## config.mk

```make
export PLATFORM = ihp-sg13g2
export DESIGN_NAME = shift_sequencer
export DESIGN_NICKNAME = d
export VERILOG_FILES = /design/src/rtl/shift_sequencer.sv
export SDC_FILE = /design/constraint.sdc
export NUM_CORES = 1
export LEC_CHECK = 0
export ABC_AREA = 1
export BUFFER_PORTS_ARGS = -buffer_cell sg13g2_buf_2
export CAP_MARGIN = 20
export CORE_ASPECT_RATIO = 0.75
export CORE_UTILIZATION = 30
export CTS_CLUSTER_SIZE = 6
export DETAILED_ROUTE_END_ITERATION = 10
export PLACE_DENSITY = 0.63
export SLEW_MARGIN = 20
export SYNTH_ARGS = -nofsm -noshare
export SYNTH_HDL_FRONTEND = slang
export SYNTH_SLANG_ARGS = --single-unit
```

## constraint.sdc

```tcl
create_clock -name clk -period 1.87 [get_ports clk]
set_clock_uncertainty 0.1 [all_clocks]
set_input_delay 0.0935 -clock clk [delete_from_list [all_inputs] [get_ports clk]]
set_output_delay 0.0935 -clock clk [all_outputs]
set_load 0.005 [all_outputs]
```

## src/rtl/shift_sequencer.sv

```systemverilog
// Two-requester sequencer for a WIDTH-bit load/shift register: arbitrates, loads, shifts, returns result.
// Define SHIFTCTL_FIXED_PRIO_EN for fixed A-over-B priority; default build is round-robin.
module shift_sequencer #(
    parameter int WIDTH = 8,
    parameter int CNT_W = 4
) (
    input  logic             clk,
    input  logic             reset_n,
    input  logic             req_a,
    input  logic [WIDTH-1:0] data_a,
    input  logic [CNT_W-1:0] cnt_a,
    input  logic             asr_a,
    output logic             gnt_a,
    input  logic             req_b,
    input  logic [WIDTH-1:0] data_b,
    input  logic [CNT_W-1:0] cnt_b,
    input  logic             asr_b,
    output logic             gnt_b,
    output logic             sh_load_n,
    output logic [WIDTH-1:0] sh_load_val,
    output logic             sh_shift,
    output logic             sh_asr,
    input  logic [WIDTH-1:0] sh_q,
    output logic             busy,
    output logic             rsp_valid,
    output logic             rsp_id,
    output logic [WIDTH-1:0] rsp_data
);
    localparam int REM_W = $clog2(WIDTH + 1);

    typedef enum logic [1:0] {IDLE, LOAD, SHIFT, DONE} state_t;

    state_t           state;
    state_t           state_nxt;
    logic [WIDTH-1:0] data_q;
    logic [REM_W-1:0] rem;
    logic             asr_q;
    logic             id_q;
    logic             accept;
    logic             pick_b;
    logic [CNT_W-1:0] pick_cnt;
    logic [REM_W-1:0] rem_init;

`ifdef SHIFTCTL_FIXED_PRIO_EN
    assign pick_b = !req_a;
`else
    logic last_b;
    // On a tie, the requester that did not win last time goes first.
    assign pick_b = req_b && (!req_a || !last_b);
`endif

    assign accept   = (state == IDLE) && (req_a || req_b);
    assign pick_cnt = pick_b ? cnt_b : cnt_a;
    assign busy     = (state != IDLE);

    always_comb begin
        if (32'(pick_cnt) > 32'(WIDTH)) rem_init = REM_W'(WIDTH);
        else                            rem_init = REM_W'(pick_cnt);
    end

    always_ff @(posedge clk) begin
        if (!reset_n) state <= IDLE;
        else          state <= state_nxt;
    end

    always_comb begin
        // NOTE: every output gets a default before the case so no path leaves one unassigned (no latches).
        state_nxt   = state;
        gnt_a       = 1'b0;
        gnt_b       = 1'b0;
        sh_load_n   = 1'b1;
        sh_load_val = '0;
        sh_shift    = 1'b0;
        sh_asr      = 1'b0;
        case (state)
            IDLE: begin
                if (accept) state_nxt = LOAD;
            end
            LOAD: begin
                gnt_a       = !id_q;
                gnt_b       = id_q;
                sh_load_n   = 1'b0;
                sh_load_val = data_q;
                sh_asr      = asr_q;
                state_nxt   = (rem == '0) ? DONE : SHIFT;
            end
            SHIFT: begin
                sh_shift = 1'b1;
                sh_asr   = asr_q;
                if (rem == REM_W'(1)) state_nxt = DONE;
            end
            DONE: begin
                state_nxt = IDLE;
            end
            default: state_nxt = IDLE;
        endcase
    end

    // NOTE: command latches are plain flops, so they are reset too; a reset mid-operation discards the command.
    always_ff @(posedge clk) begin
        if (!reset_n) begin
            data_q    <= '0;
            rem       <= '0;
            asr_q     <= 1'b0;
            id_q      <= 1'b0;
`ifndef SHIFTCTL_FIXED_PRIO_EN
            last_b    <= 1'b1;
`endif
            rsp_valid <= 1'b0;
            rsp_id    <= 1'b0;
            rsp_data  <= '0;
        end else begin
            // NOTE: non-blocking assignments here so every flop samples pre-edge values.
            rsp_valid <= 1'b0;
            if (accept) begin
                data_q <= pick_b ? data_b : data_a;
                asr_q  <= pick_b ? asr_b : asr_a;
                rem    <= rem_init;
                id_q   <= pick_b;
`ifndef SHIFTCTL_FIXED_PRIO_EN
                last_b <= pick_b;
`endif
            end
            if (state == SHIFT) rem <= rem - REM_W'(1);
            if (state == DONE) begin
                rsp_data  <= sh_q;
                rsp_id    <= id_q;
                rsp_valid <= 1'b1;
            end
        end
    end
endmodule

```

# Yosys cells after proc, flatten, opt, wreduce, memory -nomap -nowiden
# Index checks and enable logic that the tools add are counted.
# totals
reg_bits	27
output_inout_bits	24
inputBits	38
word_cells	47
# classes
n_lt_le_gt_ge	1
reduce_logical	13
eq_ne	6
add_sub_neg	1
muxes	17
# op_table
operator	n
$mux W4	4
$mux W8	2
$mux W1	8
$pmux W2 S4	1
$eq A2 B2 Y1 const B	2
$eq A4 B1 Y1 const B	1
$gt A4 B4 Y1 const B	1
$logic_not A4 Y1	1
$mux W2	2
$ne A2 B2 Y1 const B	2
$reduce_bool A2 Y1	2
$sub A4 B1 Y4 const B	1
$logic_not A1 Y1	3
$eq A2 B1 Y1 const B	1
$logic_and A1 B1 Y1	2
$logic_not A2 Y1	1
$logic_or A1 B1 Y1	2
$reduce_and A2 Y1	1
$reduce_or A2 Y1	1

# Logic depth before layout (Yosys ltp)
# Gate-level depths: netlist of run 1.
# depth
word_depth	8
ltp_mapped	8
ltp_nobuf	8

# Least setup slack after synthesis of run 1
# Ideal clock, no wire load.
# synth_timing
path_kind	reg-to-reg
start	reg state[0]
end	reg asr_q
t_arrival_ps	671
setup_ps	124
slack_ps	976
period_less_slack_ps	894
n_path_buf	1
path_stages_with_launch	8
path_cell_list	dfrbpq_1 -> nor2_2 -> inv_2 -> nor2_2 -> inv_4 -> buf_8 -> a21oi_1 -> a21oi_1
# synth_via
elab_chain_len	2
# synth_lines
element	line	source
start: declaration	33	state_t state;
start signal: assignment	63	else state <= state_nxt;
$logic_not A2 Y1	52	assign accept = (state == IDLE) && (req_a || req_b);
$logic_and A1 B1 Y1	52	
end signal: assignment	117	asr_q <= pick_b ? asr_b : asr_a;
end: declaration	37	logic asr_q;
# No other way between the ends.
# A chain may end at the register's enable or synchronous reset.

# Final worst setup path of run 1
# layout_timing
start	reg state[0]
end	reg data_q[6]
# layout_via
elab_chain_len	2
# layout_lines
element	line	source
$logic_not A2 Y1	52	
$logic_and A1 B1 Y1	52	
end signal: assignment	116	data_q <= pick_b ? data_b : data_a;
end: declaration	35	logic [WIDTH-1:0] data_q;
# No other way between the ends.

==> results of run 1 <==
worst max-delay path, stage by stage (launching register included):
cell and delay [ps]:
sg13g2_dfrbpq_1 240, sg13g2_nor2_2 100, sg13g2_inv_2 50, sg13g2_nor2_2 100, sg13g2_inv_4 60, sg13g2_buf_1 160
sg13g2_a21oi_1 100, sg13g2_a21oi_1 70, sg13g2_dlygate4sd3_1 380
layout make-up:
cell class                 instances  area share [%]
sequential                        27            35.2
multi-input combinational        127            29.0
clock inverter                     1           0.145
tie                               27            5.21
clock buffer                       5            1.93
timing repair buffer              88            24.5
inverter                          25            3.96
metrics by stage:
stage | hold WS, ps | area (sq um)
after floorplan | 80.6 | 2840
final | 8.73 | 3760
after detailed placement | 170 | 3370
after global routing | 11.9 | 3760
after CTS | 1.88 | 3760
after global placement | 158 | 3370
path summary, 6_finish.rpt:
| check | cells past startpoint | endpoint | start |
|---|---|---|---|
| worst min register to register | 2 | rsp_data[5]$_SDFFE_PN0P_ | rsp_data[5]$_SDFFE_PN0P_ |
| worst max register to register | 8 | data_q[6]$_SDFFE_PN0P_ | state[0]$_SDFFE_PN0P_ |
| worst min-delay path | 3 | data_q[5]$_SDFFE_PN0P_ | data_a[5] |
| worst max-delay path | 8 | data_q[6]$_SDFFE_PN0P_ | state[0]$_SDFFE_PN0P_ |
state kept, by name, summed over array words and instances (netlist names):
name and flops:
rsp_data 8, rem 4, id_q 1, data_q 8, asr_q 1, rsp_id 1, state 2, last_b 1
rsp_valid 1
cells by family (layout without fill, tap and decap cells):
kind of cell	after synthesis	count (layout)
xor gates and xnor gates	1	1
AOI/OAI and AO/OA	46	46
buffers and inverters	31	119
DFF	27	27
and+or+nand+nor	80	80
other	1	27
layout by cell type, fill, tap and decap left out, drive strengths merged:
master / Yosys / layout
dlygate4sd3: 0 / 19
nor2: 15 / 15
xnor2: 1 / 1
and2: 1 / 1
inv: 25 / 26
nor4: 1 / 1
o21ai: 20 / 20
a21oi: 26 / 26
dfrbpq: 27 / 27
nor2b: 11 / 11
buf: 6 / 74
nand3: 11 / 11
tiehi: 1 / 27
nand2: 41 / 41
where the power goes:
part	switching, mW	internal (mW)	total, mW
Sequential	0.0532	0.932	0.985
Combinational	0.248	0.209	0.456
Clock	0.113	0.100	0.213
Total	0.413	1.24	1.65
Yosys cell counts (all sizes together):
library cell  count
nand2            41
dfrbpq           27
a21oi            26
inv              25
o21ai            20
nor2             15
nand3            11
nor2b            11
buf               6
and2              1
nor4              1
tiehi             1
xnor2             1
layer usage:
layer / vias up / wire length, um / GRT usage (%)
Metal5: - / 0 / 0
Metal4: 0 / 87 / 0
Metal3: 17 / 2770 / 8.37
Metal2: 619 / 3110 / 11.8
Metal1: 822 / - / -
what timing repair did:
action / 4_1_cts / 5_1_grt
hold endpoints to repair: 17 / 0
endpoints found under the setup margin: 0 / 0
hold buffers: 19 / 0
==> impl_metrics.py, run 1 <==
metrics = {
    "routing": {
        "drt-wirelength-per-cell_um": 19.9,
        "drcViolationCount": 0,
        "detailedRoute.firstIterationViolations": 83,
        "vias_per_cell": 4.86,
        "routed-via-count": 1458,
        "drt.antenna.violating_nets": 0,
        "drt_pre_antenna_iters": 4,
        "postRouteWirelength_um": 5960,
    },
    "sta": {
        "final-max-slew-violation-count": 0,
        "hold_violations": 0,
        "timing_worst_slew_pin_value_ps": 196,
        "slew_headroom_pct": 92.2,
        "finalSetupTns_ps": 0,
        "post-route-period-util_pct": 78.4,
        "pins_over_their_fanout_limit": 0,
        "final_critical_path_setup_slack_ps": 405,
        "timing.final.setup_violations": 0,
        "setup_repair_after_global_routing_missed_its_margin": "no",
        "period_needed_ps": 1470,
        "fmax_mhz": 682,
    },
    "logic_synthesis": {
        "synth.yosys.seq_area_share_pct": 49.9,
        "synthXorXnorAreaFrac_pct": 0.547,
        "synth.top_cell.area_share_pct": 49.9,
        "post_synthesis_compound_gate_area_fraction_pct": 16.1,
        "synthDistinctLibCells": 20,
        "syn_inst": 186,
        "yosysTopAreaCell": "sg13g2_dfrbpq_1",
        "synthTopCellsByArea": "sg13g2_dfrbpq_1 50%, sg13g2_nand2_1 11%, sg13g2_a21oi_1 8.2%",
        "synth-seq-cells": 27,
        "post_synth_mux_area_share_pct": 0,
        "synthesis.area_per_instance_sq_um": 14.3,
        "synth_simple_gate_area_share_pct": 24.4,
        "ys_warn_count": 1,
        "largest_family_of_logic_cells_by_synthesized_area": "simple AND/OR/NAND/NOR gates",
        "post_synthesis_cell_area_sq_um": 2650,
    },
    "global_routing": {
        "grt-ovfl-total": 0,
        "grt_pass1_wl_um": 9450,
        "first_global_vias": 1492,
        "grtUsageTotal_pct": 4.97,
        "maximum_number_of_pins_on_one_net_before_global_route_repair": 9,
        "grt_antenna_before_repair": 0,
    },
    "worst_setup_path": {
        "crit_required_ps": 1850,
        "worstPathArrival_ps": 1450,
        "cp-end-kind": "flop",
        "rrSetupSlack_ps": 400,
        "worstPathMaxFanout": 8,
        "critical_path_class": "reg2reg",
        "startpoint_type": "flop",
    },
    "die": {
        "floorplan.initialDensity_pct": 30.9,
        "tapcell.inserted": 0,
        "die_w_um": 144,
        "floorplan.rows": 21,
        "chipHeight_um": 116,
        "core_area_sq_um": 8570,
        "boundaryPins": 62,
        "floorplan.die_area_sq_um": 16700,
    },
    "cts": {
        "clkSlewWorstSetupHoldPaths_ps": 50,
        "post_cts_resized": 0,
        "worst_skew_pair.late_latency_ps": 190,
        "cts.root.buffer_cell": "sg13g2_buf_4",
        "h-tree-depth": 2,
        "cts-root-to-sink-buffers": 2,
        "tritoncts": "done",
        "cts.repair_timing.setup_buffer_count": 0,
        "clock-sinks": 27,
        "cts_inserted_buffers": 5,
    },
    "placement": {
        "placement.setup.worst_slack_ps": 786,
        "place.detailed.instances": 275,
        "globalplace.congestion": 0.556,
        "io_buffer_count": 61,
        "post-dp-hpwl_um": 4810,
    },
    "finish": {
        "stdcell_count": 300,
        "area_growth_syn_to_layout_pct": 41.7,
        "nNetsFinal": 339,
        "final.fill_count": 529,
        "multiInputGateArea_sq_um": 1090,
        "antennaDiodeCount": 0,
        "reg_area_sq_um": 1320,
        "finalCoreUtilization_pct": 43.8,
        "drive_above_1_share_pct": 25.7,
    },
    "pwr": {
        "report.power.total_mw": 1.65,
        "power.density_cell_area_nw_per_um2": 440,
        "cellLeakagePower_nw": 322,
        "highest_ir_drop_seen_on_vdd_uv": 4880,
    },
    "job": {
        "max_cap_violations": 0,
    },
    "run_status": {
        "run_status": "finished clean",
    },
    "hold_path": {
        "hold_path_class": "in2reg",
    },
}
Note: power is estimated with default switching activity, not from simulation.
==> run 2, diff against run 1 <==
--- a/config.mk
+++ b/config.mk
@@ -5,14 +5,14 @@
 export SDC_FILE = /design/constraint.sdc
 export NUM_CORES = 1
 export LEC_CHECK = 0
-export ABC_AREA = 1
+export ABC_AREA = 0
 export BUFFER_PORTS_ARGS = -buffer_cell sg13g2_buf_2
 export CAP_MARGIN = 20
 export CORE_ASPECT_RATIO = 0.75
 export CORE_UTILIZATION = 30
 export CTS_CLUSTER_SIZE = 6
 export DETAILED_ROUTE_END_ITERATION = 10
-export PLACE_DENSITY = 0.63
+export PLACE_DENSITY = 0.65
 export SLEW_MARGIN = 20
 export SYNTH_ARGS = -nofsm -noshare
 export SYNTH_HDL_FRONTEND = slang
==> constraint.sdc (replaced) <==
create_clock -name clk -period 1.27 [get_ports clk]
set_clock_uncertainty 0.1 [all_clocks]
set_input_delay 0.0635 -clock clk [delete_from_list [all_inputs] [get_ports clk]]
set_output_delay 0.0635 -clock clk [all_outputs]
set_load 0.005 [all_outputs]
==> run 2 against run 1 <==
Clock power grew 52%. Final cell count is 8.0% lower. Non-clock buffer count down 4. Count of clock-buffer cells in the layout is the same. Combinational power decreased by 5.3%. Via count decreased by 3.0%. Critical path depth down 3. Cell area shrank 2.7%. Synthesized cell count is 9.1% lower. Sequential cell count stayed put. Utilization fell by 1.4 points. Critical path type unchanged. Largest power group unchanged.
==> impl_metrics.py, run 2 <==
metrics = {
    "run_status": {
        "run_status": "finished clean",
    },
    "finish": {
        "most_frequent_cells_in_the_layout": "63 x sg13g2_buf_2, 27 x sg13g2_dfrbpq_1, 27 x sg13g2_tiehi, 23 x sg13g2_nor2_1, 18 x sg13g2_nand2_1",
        "area_growth_syn_to_layout_pct": 36.6,
        "layout.cells.most_common": "sg13g2_buf_2",
        "final_area_sq_um": 3660,
        "nNetsFinal": 315,
        "stdcell_count": 276,
        "biggestRegsByFlops": "data_q x8, rsp_data x8, rem x4",
        "antennaDiodeCount": 0,
        "drive_above_1_share_pct": 26.8,
        "final.fill_count": 545,
    },
    "sta": {
        "setup_repair_after_global_routing_missed_its_margin": "no",
        "final-max-slew-violation-count": 0,
        "hold_violations": 0,
        "fmax_mhz": 878,
        "post-route-period-util_pct": 89.7,
        "timing.final.setup_violations": 0,
        "period_needed_ps": 1140,
        "finalSetupTns_ps": 0,
        "timing_worst_slew_pin_value_ps": 209,
        "pins_over_their_fanout_limit": 0,
        "slew_headroom_pct": 91.7,
    },
    "global_routing": {
        "first_global_vias": 1602,
        "grt_antenna_before_repair": 0,
        "maximum_number_of_pins_on_one_net_before_global_route_repair": 9,
        "grtUsageTotal_pct": 5.13,
        "grt-ovfl-total": 0,
        "grt_pass1_wl_um": 9860,
    },
    "job": {
        "max_cap_violations": 0,
    },
    "placement": {
        "dpl_cell_area_sq_um": 3430,
        "io_buffer_count": 61,
        "post-dp-hpwl_um": 4920,
        "place.detailed.instances": 261,
        "globalplace.congestion": 0.531,
    },
    "cts": {
        "clock-sinks": 27,
        "h-tree-depth": 2,
        "cts.root.buffer_cell": "sg13g2_buf_4",
        "cts-root-to-sink-buffers": 2,
        "cts.repair_timing.setup_buffer_count": 0,
        "clkSlewWorstSetupHoldPaths_ps": 50,
        "cts_inserted_buffers": 5,
        "tritoncts": "done",
        "worst_skew_pair.late_latency_ps": 200,
    },
    "routing": {
        "postRouteWirelength_um": 6110,
        "routed-via-count": 1414,
        "drt.antenna.violating_nets": 0,
        "drt-wirelength-per-cell_um": 22.1,
        "drcViolationCount": 0,
        "drt_pre_antenna_iters": 4,
        "vias_per_cell": 5.12,
        "detailedRoute.firstIterationViolations": 52,
    },
    "worst_setup_path": {
        "crit_required_ps": 1230,
        "worstPathMaxFanout": 8,
        "worstPathArrival_ps": 1100,
        "cp-end-kind": "flop",
        "startpoint_type": "flop",
        "critical_path_class": "reg2reg",
    },
    "logic_synthesis": {
        "synthesis.area_per_instance_sq_um": 15.8,
        "synth-main-ff-cell": "sg13g2_dfrbpq_1",
        "synthTopCellsByArea": "sg13g2_dfrbpq_1 49%, sg13g2_mux2_1 8.1%, sg13g2_nor2_1 6.2%",
        "largest_family_of_logic_cells_by_synthesized_area": "simple AND/OR/NAND/NOR gates",
        "synth-seq-cells": 27,
        "post-synth-top-count-cell": "sg13g2_dfrbpq_1",
        "post_synth_most_frequent_cells": "27 x sg13g2_dfrbpq_1, 23 x sg13g2_nor2_1, 18 x sg13g2_nand2_1",
        "synthDistinctLibCells": 26,
        "synth_simple_gate_area_share_pct": 29.6,
        "synthXorXnorAreaFrac_pct": 0.542,
        "post_synth_mux_area_share_pct": 8.13,
        "yosysTopAreaCell": "sg13g2_dfrbpq_1",
        "syn_inst": 169,
        "synth.yosys.seq_area_share_pct": 49.4,
        "post_synthesis_cell_area_sq_um": 2680,
        "synth.top_cell.area_share_pct": 49.4,
        "ys_warn_count": 1,
        "post_synthesis_compound_gate_area_fraction_pct": 7.11,
    },
    "hold_path": {
        "hold_path_class": "in2reg",
    },
    "pwr": {
        "cellLeakagePower_nw": 326,
        "power.density_cell_area_nw_per_um2": 567,
        "highest_ir_drop_seen_on_vdd_uv": 3390,
    },
    "die": {
        "boundaryPins": 62,
        "tapcell.inserted": 0,
        "floorplan.rows": 21,
        "die_w_um": 144,
        "floorplan.initialDensity_pct": 31.1,
        "chipHeight_um": 117,
        "core_area_sq_um": 8610,
        "floorplan.die_area_sq_um": 16800,
    },
}
-- run 2: cell types whose count changed in the layout (fill, tap and decap cells not counted), moves of 12 or more --
cell            change
sg13g2_nand2_1     -21
sg13g2_mux2_1      +12
sg13g2_o21ai_1     -14
sg13g2_inv_1       -16
sg13g2_nor3_1      +12
sg13g2_nor2_1      +12
-- run 2: metal layers --
layer | wire, um | vias up | track usage (%)
Metal1 | - | 774 | -
Metal3 | 3140 | 8 | 9.44
Metal2 | 2940 | 632 | 11.2
Metal5 | 0 | - | 0
Metal4 | 21 | 0 | 0
-- run 2: logic make-up (layout without fill, tap and decap cells) --
family / Yosys count / count (layout)
xor+xnor: 1 / 1
other cells: 1 / 27
flops: 27 / 27
simple gates: 92 / 92
mux: 12 / 12
buf+inv: 15 / 96
compound gates: 21 / 21
-- run 2: metrics by stage --
stage | power, mW | setup slack, ps | hold slack, ps | utilization (%)
2_1_floorplan | 1.60 | 292 | 48.1 | -
3_3_place_gp | 1.74 | 220 | 142 | 39.8
3_5_place_dp | 1.75 | 162 | 144 | 39.8
4_1_cts | 2.09 | 59.8 | 49.9 | 42.5
5_1_grt | 2.19 | 0.213 | 63.9 | 42.5
6_report | 2.07 | 131 | 61.6 | 42.5
-- run 2: repair_timing --
| item | in CTS | in global routing |
|---|---|---|
| endpoints found under the hold margin | 11 | 0 |
| hold buffers | 9 | 0 |
| endpoints found under the setup margin | 0 | 8 |
| resized for setup | 0 | 1 |
-- run 2: final timing paths --
kind                                          startpoint                  endpoint  slack, ps  cells past startpoint
worst max-delay path               state[0]$_SDFFE_PN0P_    data_q[5]$_SDFFE_PN0P_        130                      5
worst min-delay path                           data_a[3]    data_q[3]$_SDFFE_PN0P_         60                      4
worst max register to register     state[0]$_SDFFE_PN0P_    data_q[5]$_SDFFE_PN0P_        130                      5
worst min register to register  rsp_data[1]$_SDFFE_PN0P_  rsp_data[1]$_SDFFE_PN0P_        200                      2
-- run 2: worst max-delay path: stages, from the launching register on --
cell and delay (ps):
sg13g2_dfrbpq_1 260, sg13g2_or2_1 140, sg13g2_or2_1 160, sg13g2_buf_1 180, sg13g2_nor2_1 70, sg13g2_nor3_1 90
-- run 2: power by group --
group	internal [mW]	total [mW]	switching, mW
logic	0.215	0.432	0.217
clock network	0.148	0.323	0.175
registers	1.27	1.32	0.0464
-- run 2: area by class of cell --
cell class / instances / area, sq um / share of cell area (%)
inverters: 6 / 32.7 / 0.893
flip-flops and latches: 27 / 1320 / 36.2
clock buffers: 5 / 72.6 / 1.98
tie cells: 27 / 196 / 5.36
repair buffers: 84 / 813 / 22.2
clock inverters: 1 / 5.44 / 0.149
multi-input cells: 126 / 1220 / 33.2
==> run 3, diff against run 2 <==
--- a/config.mk
+++ b/config.mk
@@ -5,14 +5,14 @@
 export SDC_FILE = /design/constraint.sdc
 export NUM_CORES = 1
 export LEC_CHECK = 0
-export ABC_AREA = 0
+export ABC_AREA = 1
 export BUFFER_PORTS_ARGS = -buffer_cell sg13g2_buf_2
 export CAP_MARGIN = 20
 export CORE_ASPECT_RATIO = 0.75
 export CORE_UTILIZATION = 30
 export CTS_CLUSTER_SIZE = 6
 export DETAILED_ROUTE_END_ITERATION = 10
-export PLACE_DENSITY = 0.65
+export PLACE_DENSITY = 0.63
 export SLEW_MARGIN = 20
 export SYNTH_ARGS = -nofsm -noshare
 export SYNTH_HDL_FRONTEND = slang
==> constraint.sdc (replaced) <==
create_clock -name clk -period 1.26 [get_ports clk]
set_clock_uncertainty 0.1 [all_clocks]
set_input_delay 0.063 -clock clk [delete_from_list [all_inputs] [get_ports clk]]
set_output_delay 0.063 -clock clk [all_outputs]
set_load 0.005 [all_outputs]
==> run 3 against run 2 <==
Hold slack got worse by 6.2 ps. Sequential power increased by 11%. Sequential share of layout area decreased by 2.2 points. Count of clock-buffer cells in the layout stayed put. Via count grew 3.5%. Combinational power rose by 58%. Critical path depth is 1 lower. Final cell count increased by 12%. First-iteration DRC count rose by 92%. Die area fell by 0.69%. Register-to-register slack better by 20 ps. Highest routed layer unchanged.
==> impl_metrics.py, run 3 (synthesis results as in run 1) <==
metrics = {
    "run_status": {
        "run_status": "finished clean",
    },
    "finish": {
        "reg_area_sq_um": 1320,
        "biggestRegsByFlops": "data_q x8, rsp_data x8, rem x4",
        "drive_above_1_share_pct": 25.6,
        "final.fill_count": 528,
        "most_frequent_cells_in_the_layout": "62 x sg13g2_buf_2, 38 x sg13g2_nand2_1, 27 x sg13g2_dfrbpq_1, 27 x sg13g2_tiehi, 27 x sg13g2_dlygate4sd3_1",
        "antennaDiodeCount": 0,
        "layout.cells.most_common": "sg13g2_buf_2",
        "area_growth_syn_to_layout_pct": 46.8,
        "multiInputGateArea_sq_um": 1090,
        "nNetsFinal": 347,
    },
    "global_routing": {
        "grtUsageTotal_pct": 5.18,
        "grt-ovfl-total": 0,
        "grt_antenna_before_repair": 0,
        "first_global_vias": 1554,
        "maximum_number_of_pins_on_one_net_before_global_route_repair": 9,
        "grt_pass1_wl_um": 9810,
    },
    "routing": {
        "postRouteWirelength_um": 6280,
        "detailroute.wirelength.metal3_um": 2790,
        "drt_pre_antenna_iters": 4,
        "drcViolationCount": 0,
        "vias_per_cell": 4.75,
        "metal4RoutedLength_um": 46,
        "drt-wirelength-per-cell_um": 20.4,
        "detailedRoute.firstIterationViolations": 100,
        "detail_route.wirelength.metal2_um": 3450,
        "dr.max_layer_used": "Metal4",
        "routed-via-count": 1464,
        "drt.antenna.violating_nets": 0,
    },
    "die": {
        "core_area_sq_um": 8570,
        "tapcell.inserted": 0,
        "floorplan.die_area_sq_um": 16700,
        "chipHeight_um": 116,
        "boundaryPins": 62,
        "floorplan.rows": 21,
        "floorplan.initialDensity_pct": 30.9,
        "die_w_um": 144,
    },
    "cts": {
        "cts.root.buffer_cell": "sg13g2_buf_4",
        "tritoncts": "done",
        "clkSlewWorstSetupHoldPaths_ps": 50,
        "h-tree-depth": 2,
        "worst_skew_pair.late_latency_ps": 190,
        "clock-sinks": 27,
        "cts_inserted_buffers": 5,
        "cts-root-to-sink-buffers": 2,
    },
    "sta": {
        "fmax_mhz": 878,
        "timing.final.setup_violations": 0,
        "pins_over_their_fanout_limit": 0,
        "hold_violations": 0,
        "setup_repair_after_global_routing_missed_its_margin": "no",
        "timing_worst_slew_pin_value_ps": 205,
        "period_needed_ps": 1140,
        "post-route-period-util_pct": 90.4,
        "final-max-slew-violation-count": 0,
        "finalSetupTns_ps": 0,
        "final_critical_path_setup_slack_ps": 121,
        "slew_headroom_pct": 91.8,
    },
    "pwr": {
        "power.density_cell_area_nw_per_um2": 635,
        "total_switching_power_mw": 0.631,
        "p_int_mw": 1.84,
        "p_sw_share_pct": 25.5,
        "power.share.sequential_pct": 59.4,
        "cellLeakagePower_nw": 316,
        "power_frac_comb_pct": 27.6,
        "highest_ir_drop_seen_on_vdd_uv": 5150,
        "clkPwrFrac_pct": 13.1,
    },
    "worst_setup_path": {
        "cp-end-kind": "output pin",
        "startpoint_type": "flop",
        "critical_path_class": "reg2out",
        "crit_required_ps": 1100,
        "worstPathArrival_ps": 980,
        "worstPathMaxFanout": 8,
    },
    "placement": {
        "post-dp-hpwl_um": 4880,
        "placement.setup.worst_slack_ps": 182,
        "globalplace.congestion": 0.549,
        "io_buffer_count": 61,
    },
    "job": {
        "max_cap_violations": 0,
    },
    "hold_path": {
        "hold_path_class": "in2reg",
    },
}
-- run 3: cell count changes in the layout (fill, tap and decap cells not counted), moves of 12 or more --
cell                  delta
sg13g2_mux2_1           -12
sg13g2_dlygate4sd3_1    +18
sg13g2_o21ai_1          +14
sg13g2_nor2_1           -12
sg13g2_nor3_1           -12
sg13g2_inv_1            +16
sg13g2_nand2_1          +20
-- run 3: layer usage --
| layer | track usage, % | vias up |
|---|---|---|
| Metal2 | 12.7 | 613 |
| Metal5 | 0 | - |
| Metal1 | - | 837 |
| Metal3 | 8.37 | 14 |
| Metal4 | 0 | 0 |
-- run 3: worst max-delay path, cell delays in order (launching register included) --
cell	delay, ps
sg13g2_dfrbpq_1	270
sg13g2_nand2_2	150
sg13g2_buf_1	170
sg13g2_nor2b_1	90
sg13g2_buf_2	100
-- run 3: area by class of cell --
| type | instances | share of cell area (%) |
|---|---|---|
| Tie cell | 27 | 5.03 |
| Multi-Input combinational cell | 127 | 28.1 |
| Sequential cell | 27 | 34.0 |
| Clock buffer | 5 | 1.86 |
| Clock inverter | 1 | 0.140 |
| Timing Repair Buffer | 96 | 27.1 |
| Inverter | 25 | 3.82 |
-- run 3: worst paths after layout --
path	slack, ps	startpoint	cells after the start	endpoint
setup reg to reg	150	state[0]$_SDFFE_PN0P_	6	asr_q$_SDFFE_PN0P_
hold reg to reg	200	rsp_data[5]$_SDFFE_PN0P_	2	rsp_data[5]$_SDFFE_PN0P_
hold / removal	60	cnt_a[1]	5	rem[1]$_SDFFE_PN0P_
setup / recovery	120	state[0]$_SDFFE_PN0P_	4	sh_load_val[4]
-- run 3: through the flow --
step	instances	utilization [%]	area (sq um)	power, mW	hold slack, ps
floorplan	212	-	2840	1.91	50.1
global placement	275	39.3	3370	2.10	129
detailed placement	275	39.3	3370	2.11	138
CTS	308	45.4	3890	2.48	48.7
global route	308	45.4	3890	2.62	57.9
finish	308	45.4	3890	2.47	55.4
-- run 3: what timing repair did --
item | in CTS | in global routing
hold buffers | 27 | 0
resized for setup | 0 | 1
setup buffers | 0 | 0
endpoints found under the hold margin | 20 | 0
setup endpoints to repair | 0 | 7
-- run 3: power groups by stage --
stage,clock [mW],combinational [mW],sequential [mW]
finish,0.323,0.682,1.47
global route,0.367,0.768,1.48
CTS,0.334,0.680,1.46
detailed placement,0,0.627,1.48
global placement,0,0.620,1.48
floorplan,0,0.450,1.46
